## src/rtl/sync_pkg.sv

```systemverilog
// Shared defaults, synchronizer depth limits and counter sizing for sync_debounce_bank.
// Debounce filtering is selected with the SYNC_DEBOUNCE_EN macro.
package sync_pkg;

   localparam int DEF_N_CH        = 4;
   localparam int DEF_SYNC_STAGES = 2;
   localparam int DEF_DB_CYCLES   = 4;
   localparam int SYNC_STAGES_MIN = 2;
   localparam int SYNC_STAGES_MAX = 4;

   // Counter must hold values 0..DB_CYCLES, so it needs ceil(log2(DB_CYCLES+1)) bits.
   function automatic int cnt_width(input int db);
      if (db < 1)
         return 1;
      return $clog2(db + 1);
   endfunction

   function automatic int sync_depth(input int stages);
      if (stages < SYNC_STAGES_MIN)
         return SYNC_STAGES_MIN;
      if (stages > SYNC_STAGES_MAX)
         return SYNC_STAGES_MAX;
      return stages;
   endfunction

endpackage

```

## src/rtl/sync_chan.sv

```systemverilog
// One channel: synchronizer, optional debounce (SYNC_DEBOUNCE_EN), edge pulses and sticky request.
// Without SYNC_DEBOUNCE_EN the last synchronizer stage drives sync_out directly.
module sync_chan
   import sync_pkg::*;
#(
   parameter int SYNC_STAGES = DEF_SYNC_STAGES,
   parameter int DB_CYCLES   = DEF_DB_CYCLES
) (
   input  logic clk,
   input  logic Reset,
   input  logic async_in,
   input  logic ack,
   output logic sync_out,
   output logic rise_pulse,
   output logic fall_pulse,
   output logic req_latched
);

   localparam int STAGES = sync_depth(SYNC_STAGES);

   logic [STAGES-1:0] r_sync;
   logic              r_rise;
   logic              r_fall;
   logic              r_req;
   logic              w_sIn;

   assign w_sIn = r_sync[STAGES-1];

   always_ff @(posedge clk) begin
      if (Reset)
         r_sync <= '0;
      else
         r_sync <= {r_sync[STAGES-2:0], async_in};
   end

`ifdef SYNC_DEBOUNCE_EN
   localparam int CNT_W = cnt_width(DB_CYCLES);

   logic [CNT_W-1:0] r_cnt;
   logic             r_level;
   logic             w_differ;
   logic             w_load;

   assign w_differ = (w_sIn != r_level);
   assign w_load   = w_differ && (r_cnt == CNT_W'(DB_CYCLES - 1));

   // The counter restarts whenever s_in agrees with the accepted level, so short glitches never load.
   always_ff @(posedge clk) begin
      if (Reset) begin
         r_cnt   <= '0;
         r_level <= 1'b0;
         r_rise  <= 1'b0;
         r_fall  <= 1'b0;
      end else begin
         if (!w_differ || w_load)
            r_cnt <= '0;
         else
            r_cnt <= r_cnt + 1'b1;
         if (w_load)
            r_level <= w_sIn;
         r_rise <= w_load && w_sIn;
         r_fall <= w_load && !w_sIn;
      end
   end

   assign sync_out = r_level;
`else
   // Pulses are computed from the stage feeding s_in so they line up with the new sync_out level.
   always_ff @(posedge clk) begin
      if (Reset) begin
         r_rise <= 1'b0;
         r_fall <= 1'b0;
      end else begin
         r_rise <= r_sync[STAGES-2] && !w_sIn;
         r_fall <= !r_sync[STAGES-2] && w_sIn;
      end
   end

   assign sync_out = w_sIn;
`endif

   // A rise in the same cycle as ack keeps the request set.
   always_ff @(posedge clk) begin
      if (Reset)
         r_req <= 1'b0;
      else
         r_req <= r_rise || (r_req && !ack);
   end

   assign rise_pulse  = r_rise;
   assign fall_pulse  = r_fall;
   assign req_latched = r_req;

endmodule

```

## src/rtl/sync_debounce_bank.sv

```systemverilog
// Bank of N_CH independent synchronize/debounce/edge-detect channels.
// Debounce filtering is enabled by defining SYNC_DEBOUNCE_EN.
module sync_debounce_bank
   import sync_pkg::*;
#(
   parameter int N_CH        = DEF_N_CH,
   parameter int SYNC_STAGES = DEF_SYNC_STAGES,
   parameter int DB_CYCLES   = DEF_DB_CYCLES
) (
   input  logic            clk,
   input  logic            Reset,
   input  logic [N_CH-1:0] async_in,
   input  logic [N_CH-1:0] ack,
   output logic [N_CH-1:0] sync_out,
   output logic [N_CH-1:0] rise_pulse,
   output logic [N_CH-1:0] fall_pulse,
   output logic [N_CH-1:0] req_latched
);

   for (genvar gi = 0; gi < N_CH; gi++) begin : g_chan
      sync_chan #(
         .SYNC_STAGES (SYNC_STAGES),
         .DB_CYCLES   (DB_CYCLES)
      ) u_chan (
         .clk         (clk),
         .Reset       (Reset),
         .async_in    (async_in[gi]),
         .ack         (ack[gi]),
         .sync_out    (sync_out[gi]),
         .rise_pulse  (rise_pulse[gi]),
         .fall_pulse  (fall_pulse[gi]),
         .req_latched (req_latched[gi])
      );
   end

endmodule

```

## config.mk

```make
export PLATFORM = ihp-sg13g2
export DESIGN_NAME = sync_debounce_bank
export DESIGN_NICKNAME = d
export VERILOG_FILES = /design/src/rtl/sync_pkg.sv /design/src/rtl/sync_chan.sv /design/src/rtl/sync_debounce_bank.sv
export SDC_FILE = /design/constraint.sdc
export NUM_CORES = 1
export LEC_CHECK = 0
export BUFFER_PORTS_ARGS = -buffer_cell sg13g2_buf_4
export CAP_MARGIN = 20
export CORE_AREA = 17 17 80 83
export DETAILED_ROUTE_END_ITERATION = 16
export DIE_AREA = 0 0 97 100
export GPL_TIMING_DRIVEN = 0
export PLACE_DENSITY = 0.56
export SYNTH_ARGS = -nofsm -noshare
export SYNTH_HDL_FRONTEND = slang
export SYNTH_HIERARCHICAL = 1
export SYNTH_SLANG_ARGS = --single-unit
```

## constraint.sdc

```tcl
create_clock -name clk -period 0.8 [get_ports clk]
set_input_delay 0.16 -clock clk [delete_from_list [all_inputs] [get_ports clk]]
set_output_delay 0.16 -clock clk [all_outputs]
set_load 0.005 [all_outputs]
```

## ihp-sg13g2_excerpts/config.mk

```make
# Some lines of ihp-sg13g2/config.mk
# A value set with ?= is a default, which the design's own settings replace.
export DONT_USE_CELLS += \
sg13g2_lgcp_1 \
sg13g2_sighold \
sg13g2_slgcp_1 \
sg13g2_dfrbp_2
export MIN_ROUTING_LAYER    ?= Metal2
export MAX_ROUTING_LAYER    ?= Metal5
```

## ihp-sg13g2_excerpts/tech.lef

```lef
# Some lines of ihp-sg13g2/lef/sg13g2_tech.lef
LAYER Metal1
  TYPE ROUTING ;
  DIRECTION HORIZONTAL ;
  PITCH 0.42 ;
  WIDTH 0.16 ;
END Metal1
LAYER Metal2
  TYPE ROUTING ;
  DIRECTION VERTICAL ;
  PITCH 0.48 ;
  WIDTH 0.20 ;
END Metal2
LAYER Metal3
  TYPE ROUTING ;
  DIRECTION HORIZONTAL ;
  PITCH 0.42 ;
  WIDTH 0.20 ;
END Metal3
LAYER Metal4
  TYPE ROUTING ;
  DIRECTION VERTICAL ;
  PITCH 0.48 ;
  WIDTH 0.20 ;
END Metal4
LAYER Metal5
  TYPE ROUTING ;
  DIRECTION HORIZONTAL ;
  PITCH 0.42 ;
  WIDTH 0.20 ;
END Metal5
# Some lines of ihp-sg13g2/lef/sg13g2_stdcell.lef
SITE CoreSite
  CLASS CORE ;
  SIZE 0.48 BY 3.78 ;
END CoreSite
```

## ihp-sg13g2_excerpts/setRC.tcl

```tcl
# Some lines of ihp-sg13g2/setRC.tcl
# Resistance in kohm and capacitance in pF, per um of wire. Final timing uses extracted values instead.
set_layer_rc -layer Metal2 -resistance 2.53519E-03 -capacitance 1.69121E-04
set_layer_rc -layer Metal3 -resistance 1.54329E-03 -capacitance 1.82832E-04
set_layer_rc -layer Metal4 -resistance 6.31424E-04 -capacitance 1.66454E-04
set_layer_rc -layer Metal5 -resistance 6.84051E-04 -capacitance 8.57431E-05
set_wire_rc -signal -resistance 2.07259E-03 -capacitance 1.73072E-04
set_wire_rc -clock -resistance 2.48603E-03 -capacitance 1.44812E-04
```

## ihp-sg13g2_excerpts/cells.lib

```liberty
/* An excerpt, not the whole library; the values are those that the flow read. It holds, for a
   selection of cell families, the type with the most total area after synthesis. It also covers
   part of the worst setup path after layout. Some of that path's arcs have their delay table, with
   only the index points near the path's slews and loads. Further tables are examples, with their
   first few index points only. Everything else is left out. */
/* ihp-sg13g2/lib/sg13g2_stdcell_typ_1p20V_25C.lib */
library (sg13g2_stdcell_typ_1p20V_25C) {
  delay_model : table_lookup;
  capacitive_load_unit (1,pf);
  leakage_power_unit : "1pW";
  time_unit : "1ns";
  voltage_unit : "1V";
  input_threshold_pct_fall : 50;
  input_threshold_pct_rise : 50;
  nom_temperature : 25;
  nom_voltage : 1.2;
  output_threshold_pct_fall : 50;
  output_threshold_pct_rise : 50;
  slew_lower_threshold_pct_fall : 20;
  slew_lower_threshold_pct_rise : 20;
  slew_upper_threshold_pct_fall : 80;
  slew_upper_threshold_pct_rise : 80;
  operating_conditions (sg13g2_stdcell_typ_1p20V_25C) {
    process : 1;
    temperature : 25;
    voltage : 1.2;
  }
  power_lut_template (POWER_7x7ds1) {
    variable_1 : input_transition_time;
    variable_2 : total_output_net_capacitance;
  }
  lu_table_template (TIMING_DELAY_7x7ds1) {
    variable_1 : input_net_transition;
    variable_2 : total_output_net_capacitance;
  }
  power_lut_template (passive_POWER_7x1ds1) {
    variable_1 : input_transition_time;
  }
  cell (sg13g2_a21oi_1) {
    area : 9.072;
    cell_leakage_power : 114.477;
    pin (Y) {
      direction : "output";
      function : "!((A1*A2)+B1)";
    }
    pin (A1) {
      direction : "input";
      capacitance : 0.00301392;
    }
    pin (A2) {
      direction : "input";
      capacitance : 0.00304949;
    }
    pin (B1) {
      direction : "input";
      capacitance : 0.00287829;
    }
  }
  cell (sg13g2_and2_1) {
    area : 9.072;
    pin (X) {
      direction : "output";
      function : "(A*B)";
      timing () {
        related_pin : "B";
        timing_sense : positive_unate;
        timing_type : combinational;
        cell_fall (TIMING_DELAY_7x7ds1) {
          index_1 ("0.0186, 0.0966");
          index_2 ("0.001, 0.0234");
          values ( \
            "0.0614448, 0.117965", \
            "0.0973659, 0.155017" \
          );
        }
      }
    }
    pin (A) {
      direction : "input";
      capacitance : 0.00254256;
    }
    pin (B) {
      direction : "input";
      capacitance : 0.00253612;
    }
  }
  cell (sg13g2_buf_1) {
    area : 7.2576;
    pin (X) {
      direction : "output";
      function : "A";
      timing () {
        related_pin : "A";
        timing_sense : positive_unate;
        timing_type : combinational;
        cell_rise (TIMING_DELAY_7x7ds1) {
          index_1 ("0.0186, 0.0966, 0.174, 0.3294");
          index_2 ("0.039, 0.0648");
          values ( \
            "0.158891, 0.230819", \
            "0.192875, 0.26469", \
            "0.214343, 0.286279", \
            "0.246186, 0.317797" \
          );
        }
      }
    }
    pin (A) {
      direction : "input";
      capacitance : 0.00226339;
    }
  }
  cell (sg13g2_buf_4) {
    area : 14.5152;
    pin (X) {
      direction : "output";
      function : "A";
      timing () {
        related_pin : "A";
        timing_sense : positive_unate;
        timing_type : combinational;
        cell_rise (TIMING_DELAY_7x7ds1) {
          index_1 ("0.0186, 0.0966");
          index_2 ("0.001, 0.0936, 0.156");
          values ( \
            "0.0708627, 0.146472, 0.190494", \
            "0.112562, 0.189354, 0.233147" \
          );
        }
      }
    }
    pin (A) {
      direction : "input";
      capacitance : 0.00370215;
    }
  }
  cell (sg13g2_dfrbpq_1) {
    area : 48.9888;
    cell_leakage_power : 510.516;
    pin (Q) {
      direction : "output";
      function : "IQ";
    }
    pin (CLK) {
      direction : "input";
      capacitance : 0.00276968;
      internal_power () {
        rise_power (passive_POWER_7x1ds1) {
          index_1 ("0.0186, 0.0966");
          values ( \
            "0.0110468, 0.0106605" \
          );
        }
      }
    }
    pin (D) {
      direction : "input";
      capacitance : 0.00141962;
    }
    pin (RESET_B) {
      direction : "input";
      capacitance : 0.00508666;
    }
    ff (IQ,IQN) {
      clear : "RESET_B'";
      clocked_on : "CLK";
      next_state : "D";
    }
  }
  cell (sg13g2_inv_1) {
    area : 5.4432;
    cell_leakage_power : 63.0032;
    pin (Y) {
      direction : "output";
      function : "!(A)";
    }
    pin (A) {
      direction : "input";
      capacitance : 0.00286745;
    }
  }
  cell (sg13g2_nor2b_2) {
    area : 12.7008;
    cell_leakage_power : 219.031;
    pin (Y) {
      direction : "output";
      function : "!(A+!B_N)";
      timing () {
        related_pin : "A";
        timing_sense : negative_unate;
        timing_type : combinational;
        cell_fall (TIMING_DELAY_7x7ds1) {
          index_1 ("0.0186, 0.0966, 0.174");
          index_2 ("0.001, 0.0468");
          values ( \
            "0.0200522, 0.0762119", \
            "0.0392955, 0.122412", \
            "0.0494213, 0.157155" \
          );
        }
      }
      internal_power () {
        related_pin : "B_N";
        rise_power (POWER_7x7ds1) {
          index_1 ("0.0186, 0.0966, 0.174");
          index_2 ("0.001, 0.0468, 0.078");
          values ( \
            "0.00842379, 0.00890319, 0.00888409", \
            "0.00828632, 0.00874822, 0.00875262", \
            "0.00822679, 0.00869709, 0.00869669" \
          );
        }
      }
    }
    pin (A) {
      direction : "input";
      capacitance : 0.00567165;
    }
    pin (B_N) {
      direction : "input";
      capacitance : 0.00268047;
    }
  }
}
```

Cells and area after synthesis, for the excerpt's cell types
{ "synth_cells_by_type": {"columns": ["cell", "n", "total_area_um2"], "rows": [
  ["dfrbpq_1", 20, 979.8],
  ["nor2b_2", 4, 50.8],
  ["inv_1", 8, 43.5],
  ["a21oi_1", 4, 36.3],
  ["and2_1", 4, 36.3],
  ["other types (4)", 16, 137.9],
  ["all cells", 56, 1284.6]
]} }

Slew, load and delay along the final worst setup path
Loads are pin plus wire capacitance. Wire resistance can move a delay away from a plain table lookup.
{ "layout_path_start": {"kind": "in2reg", "input_arrival_ns": 0.1600} }
{ "layout_arcs": {"columns": ["cell", "arc", "edge_in_out", "wire_delay_in_ns", "in_slew_ns", "load_pF", "arc_delay_ns"], "rows": [
  ["buf_4", "A to X", "rise to rise", 0.0001, 0.0001, 0.0105, 0.0686],
  ["buf_1", "A to X", "rise to rise", 0.0001, 0.0269, 0.0408, 0.1672],
  ["buf_1", "A to X", "rise to rise", 0.0002, 0.1712, 0.0409, 0.2183],
  ["nor2b_2", "A to Y", "rise to fall", 0.0005, 0.1721, 0.0065, 0.0620],
  ["and2_1", "B to X", "fall to fall", 0.0000, 0.0431, 0.0021, 0.0756]
]} }
{ "layout_path_end": {"arrival_time_ns": 0.7526, "required_ns": 0.8784, "path_slack_ns": 0.1259} }

==> flow_metrics.py <==
metrics = {
    "final_layout": {
        "nets": 116,
        "final_common_cell": "buf_4",
        "syn_to_final_growth_pct": 41.9,
        "drive_gt1_share_pct": 32.7,
        "n_antenna_cell": 0,
        "fill_cells": 227,
        "multiInputGateArea_sq_um": 232,
        "stdcell_count": 104,
        "regArea_sq_um": 980,
        "final_cell_mix": "buf_4, dfrbpq_1, tiehi",
        "post-route-util_pct": 48.3,
    },
    "hold_path": {
        "min_path_type": "input port to flop",
        "min-delay-start": "Reset",
    },
    "critical_path": {
        "crit_arrival_ns": 0.75,
        "endpoint_kind": "flop",
        "cp_slowest_cell": "buf_1",
        "criticalPathCategory": "input port to flop",
        "cp_top_family": "buffers and inverters",
        "critPathMaxFanout": 8,
        "cp.required_ns": 0.88,
        "max_stage_delay_ns": 0.22,
        "cp-start-kind": "input port",
        "rr_startpoint": "g_chan[1].u_chan/r_sync[0]",
        "worstPathCellList": "buf_4, buf_1, buf_1, nor2b_2, and2_1",
        "startpoint": "Reset",
        "cp_num_buf_inv": 3,
        "crit_path_frequent_cell": "buf_1",
    },
    "sta": {
        "setup_tns_ns": 0,
        "finalCriticalPeriod_ns": 0.674,
        "finalMaxSlewViolations": 0,
        "fin_ws_ns": 0.126,
        "rsz0062_at_grt": "no",
        "fin_skew_ns": 0.00366,
        "timing.hold.ws_ns": 0.0980,
        "slew_headroom_pct": 93.1,
        "clock.fmax_mhz": 1480,
        "post-route-period-util_pct": 84.3,
        "setup_viol": 0,
        "drv_fanout": 0,
        "hold_viol": 0,
        "tightest_slew_ns": 0.172,
    },
    "clocking": {
        "numCtsBuffers": 5,
        "post-cts-setup-buffers": 0,
        "cts_hold_buf": 0,
        "clockBufferDepth": 2,
        "clk_pin_slew_worst_paths_ns": 0.05,
        "htreeDepth": 2,
        "cts.root.buffer_cell": "buf_2",
        "post_cts_resized": 0,
        "clkLatencyLatePin_ns": 0.19,
        "cts_tree": "built",
        "tritoncts_num_sinks": 20,
    },
    "synth": {
        "muxShareOfSynthArea_pct": 0,
        "synth_xor_area_share_pct": 0,
        "synth_comb_area_leader": "simple AND/OR/NAND/NOR gates",
        "synth_cells": 56,
        "synthTopCellsByArea": "dfrbpq_1, nor2b_2, inv_1, a21oi_1, and2_1",
        "ys_types": 9,
        "seq_area_frac_synth_pct": 76.3,
        "yosysWarnings": 7,
        "ys_ff_latch": 20,
        "synth-compound-area-share_pct": 2.82,
        "yosysTopAreaCell": "dfrbpq_1",
        "synthSimpleGateAreaFrac_pct": 15.3,
        "synth_area_sq_um": 1280,
        "synth_area_per_cell_sq_um": 22.9,
        "synth_top_area_share_pct": 76.3,
    },
    "floorplanning": {
        "io-pin-count": 26,
        "initial_core_util_pct": 34.0,
        "fp.dieArea_sq_um": 9700,
        "fp.dieW_um": 97,
        "num_rows": 16,
        "n_tap_cell": 0,
        "design.core.area_sq_um": 3770,
        "die_h_um": 100,
    },
    "global_routing": {
        "antenna_found_initial": 0,
        "grt_pass1_vias": 468,
        "grt_pass1_wl_um": 2970,
        "grt_overflow": 0,
        "track_usage_pct": 3.15,
        "grt_max_degree": 9,
    },
    "place": {
        "hpwl_um": 1500,
        "place_congestion": 0.454,
        "pre_cts_ws_ns": -0.115,
        "io_buffers": 25,
        "placedCellCount": 99,
    },
    "routing": {
        "vias_per_cell": 4.14,
        "ant_nets": 0,
        "first_pass_iters": 4,
        "remaining_drc_errors": 0,
        "vias": 431,
        "wirelength_um": 1840,
        "drt_iter0_drc": 16,
        "wl_per_cell_um": 17.6,
    },
    "power_and_ir_drop": {
        "irDropWorstVdd_uv": 5820,
        "p_leak_nw": 131,
        "p_per_area_nw_per_um2": 997,
    },
    "flow_run": {
        "maxCapViolCount": 0,
    },
    "status": {
        "status": "finished, final reports clean",
    },
}
-- cells in the mapped netlist, drive strengths merged --
| cell type | n |
|---|---|
| a21oi | 4 |
| and2 | 4 |
| dfrbpq | 20 |
| inv | 8 |
| nand2b | 4 |
| nor2b | 8 |
| nor3 | 4 |
| tiehi | 4 |
-- cell type report --
type / count / area share, %
clock buffers: 5 / 2.49
inverters: 8 / 2.39
multi-input cells: 24 / 12.7
flip-flops and latches: 20 / 53.7
tie cells: 20 / 7.96
repair buffers: 27 / 20.7
-- stage by stage --
step | instance area (sq um) | power, W
after floorplan | 1400 | 0.00145
after global placement | 1760 | 0.00152
after detailed placement | 1780 | 0.00152
after CTS | 1820 | 0.00184
after global routing | 1820 | 0.00189
final | 1820 | 0.00182
-- kinds of logic (layout without fill, tap and decap cells) --
logic type	count (synthesis)	after routing
other	4	20
buffers and inverters	8	40
AND/OR/NAND/NOR	20	20
flip-flops	20	20
AO/OA/AOI/OAI	4	4
-- final timing paths --
path / endpoint / slack [ns] / depth (start not counted)
worst min register to register: g_chan[3].u_chan/fall_pulse / 0.26 / 1
worst max-delay path: g_chan[2].u_chan/rise_pulse / 0.13 / 5
worst min-delay path: g_chan[3].u_chan/req_latched / 0.1 / 2
worst max register to register: g_chan[1].u_chan/rise_pulse / 0.30 / 2
-- registers in the layout (all words and copies together), names as in the netlist --
name	flops
g_chan.u_chan/req_latched	4
g_chan.u_chan/r_sync	8
g_chan.u_chan/fall_pulse	4
g_chan.u_chan/rise_pulse	4
-- power by group --
group	switching, W	internal, W
clock network	0.000197	0.000124
registers	0.00000993	0.00139
logic	0.0000353	0.0000661
total	0.000242	0.00158
-- routing by layer --
metal	routed length, um	GRT usage [%]	vias to the layer above	share of wire [%]
Metal1	-	-	262	-
Metal2	995	7.73	165	54
Metal3	831	5.24	4	45
Metal4	8	0	0	0.44
Metal5	0	0	-	0
No activity file was read; power rests on OpenSTA's default activity.
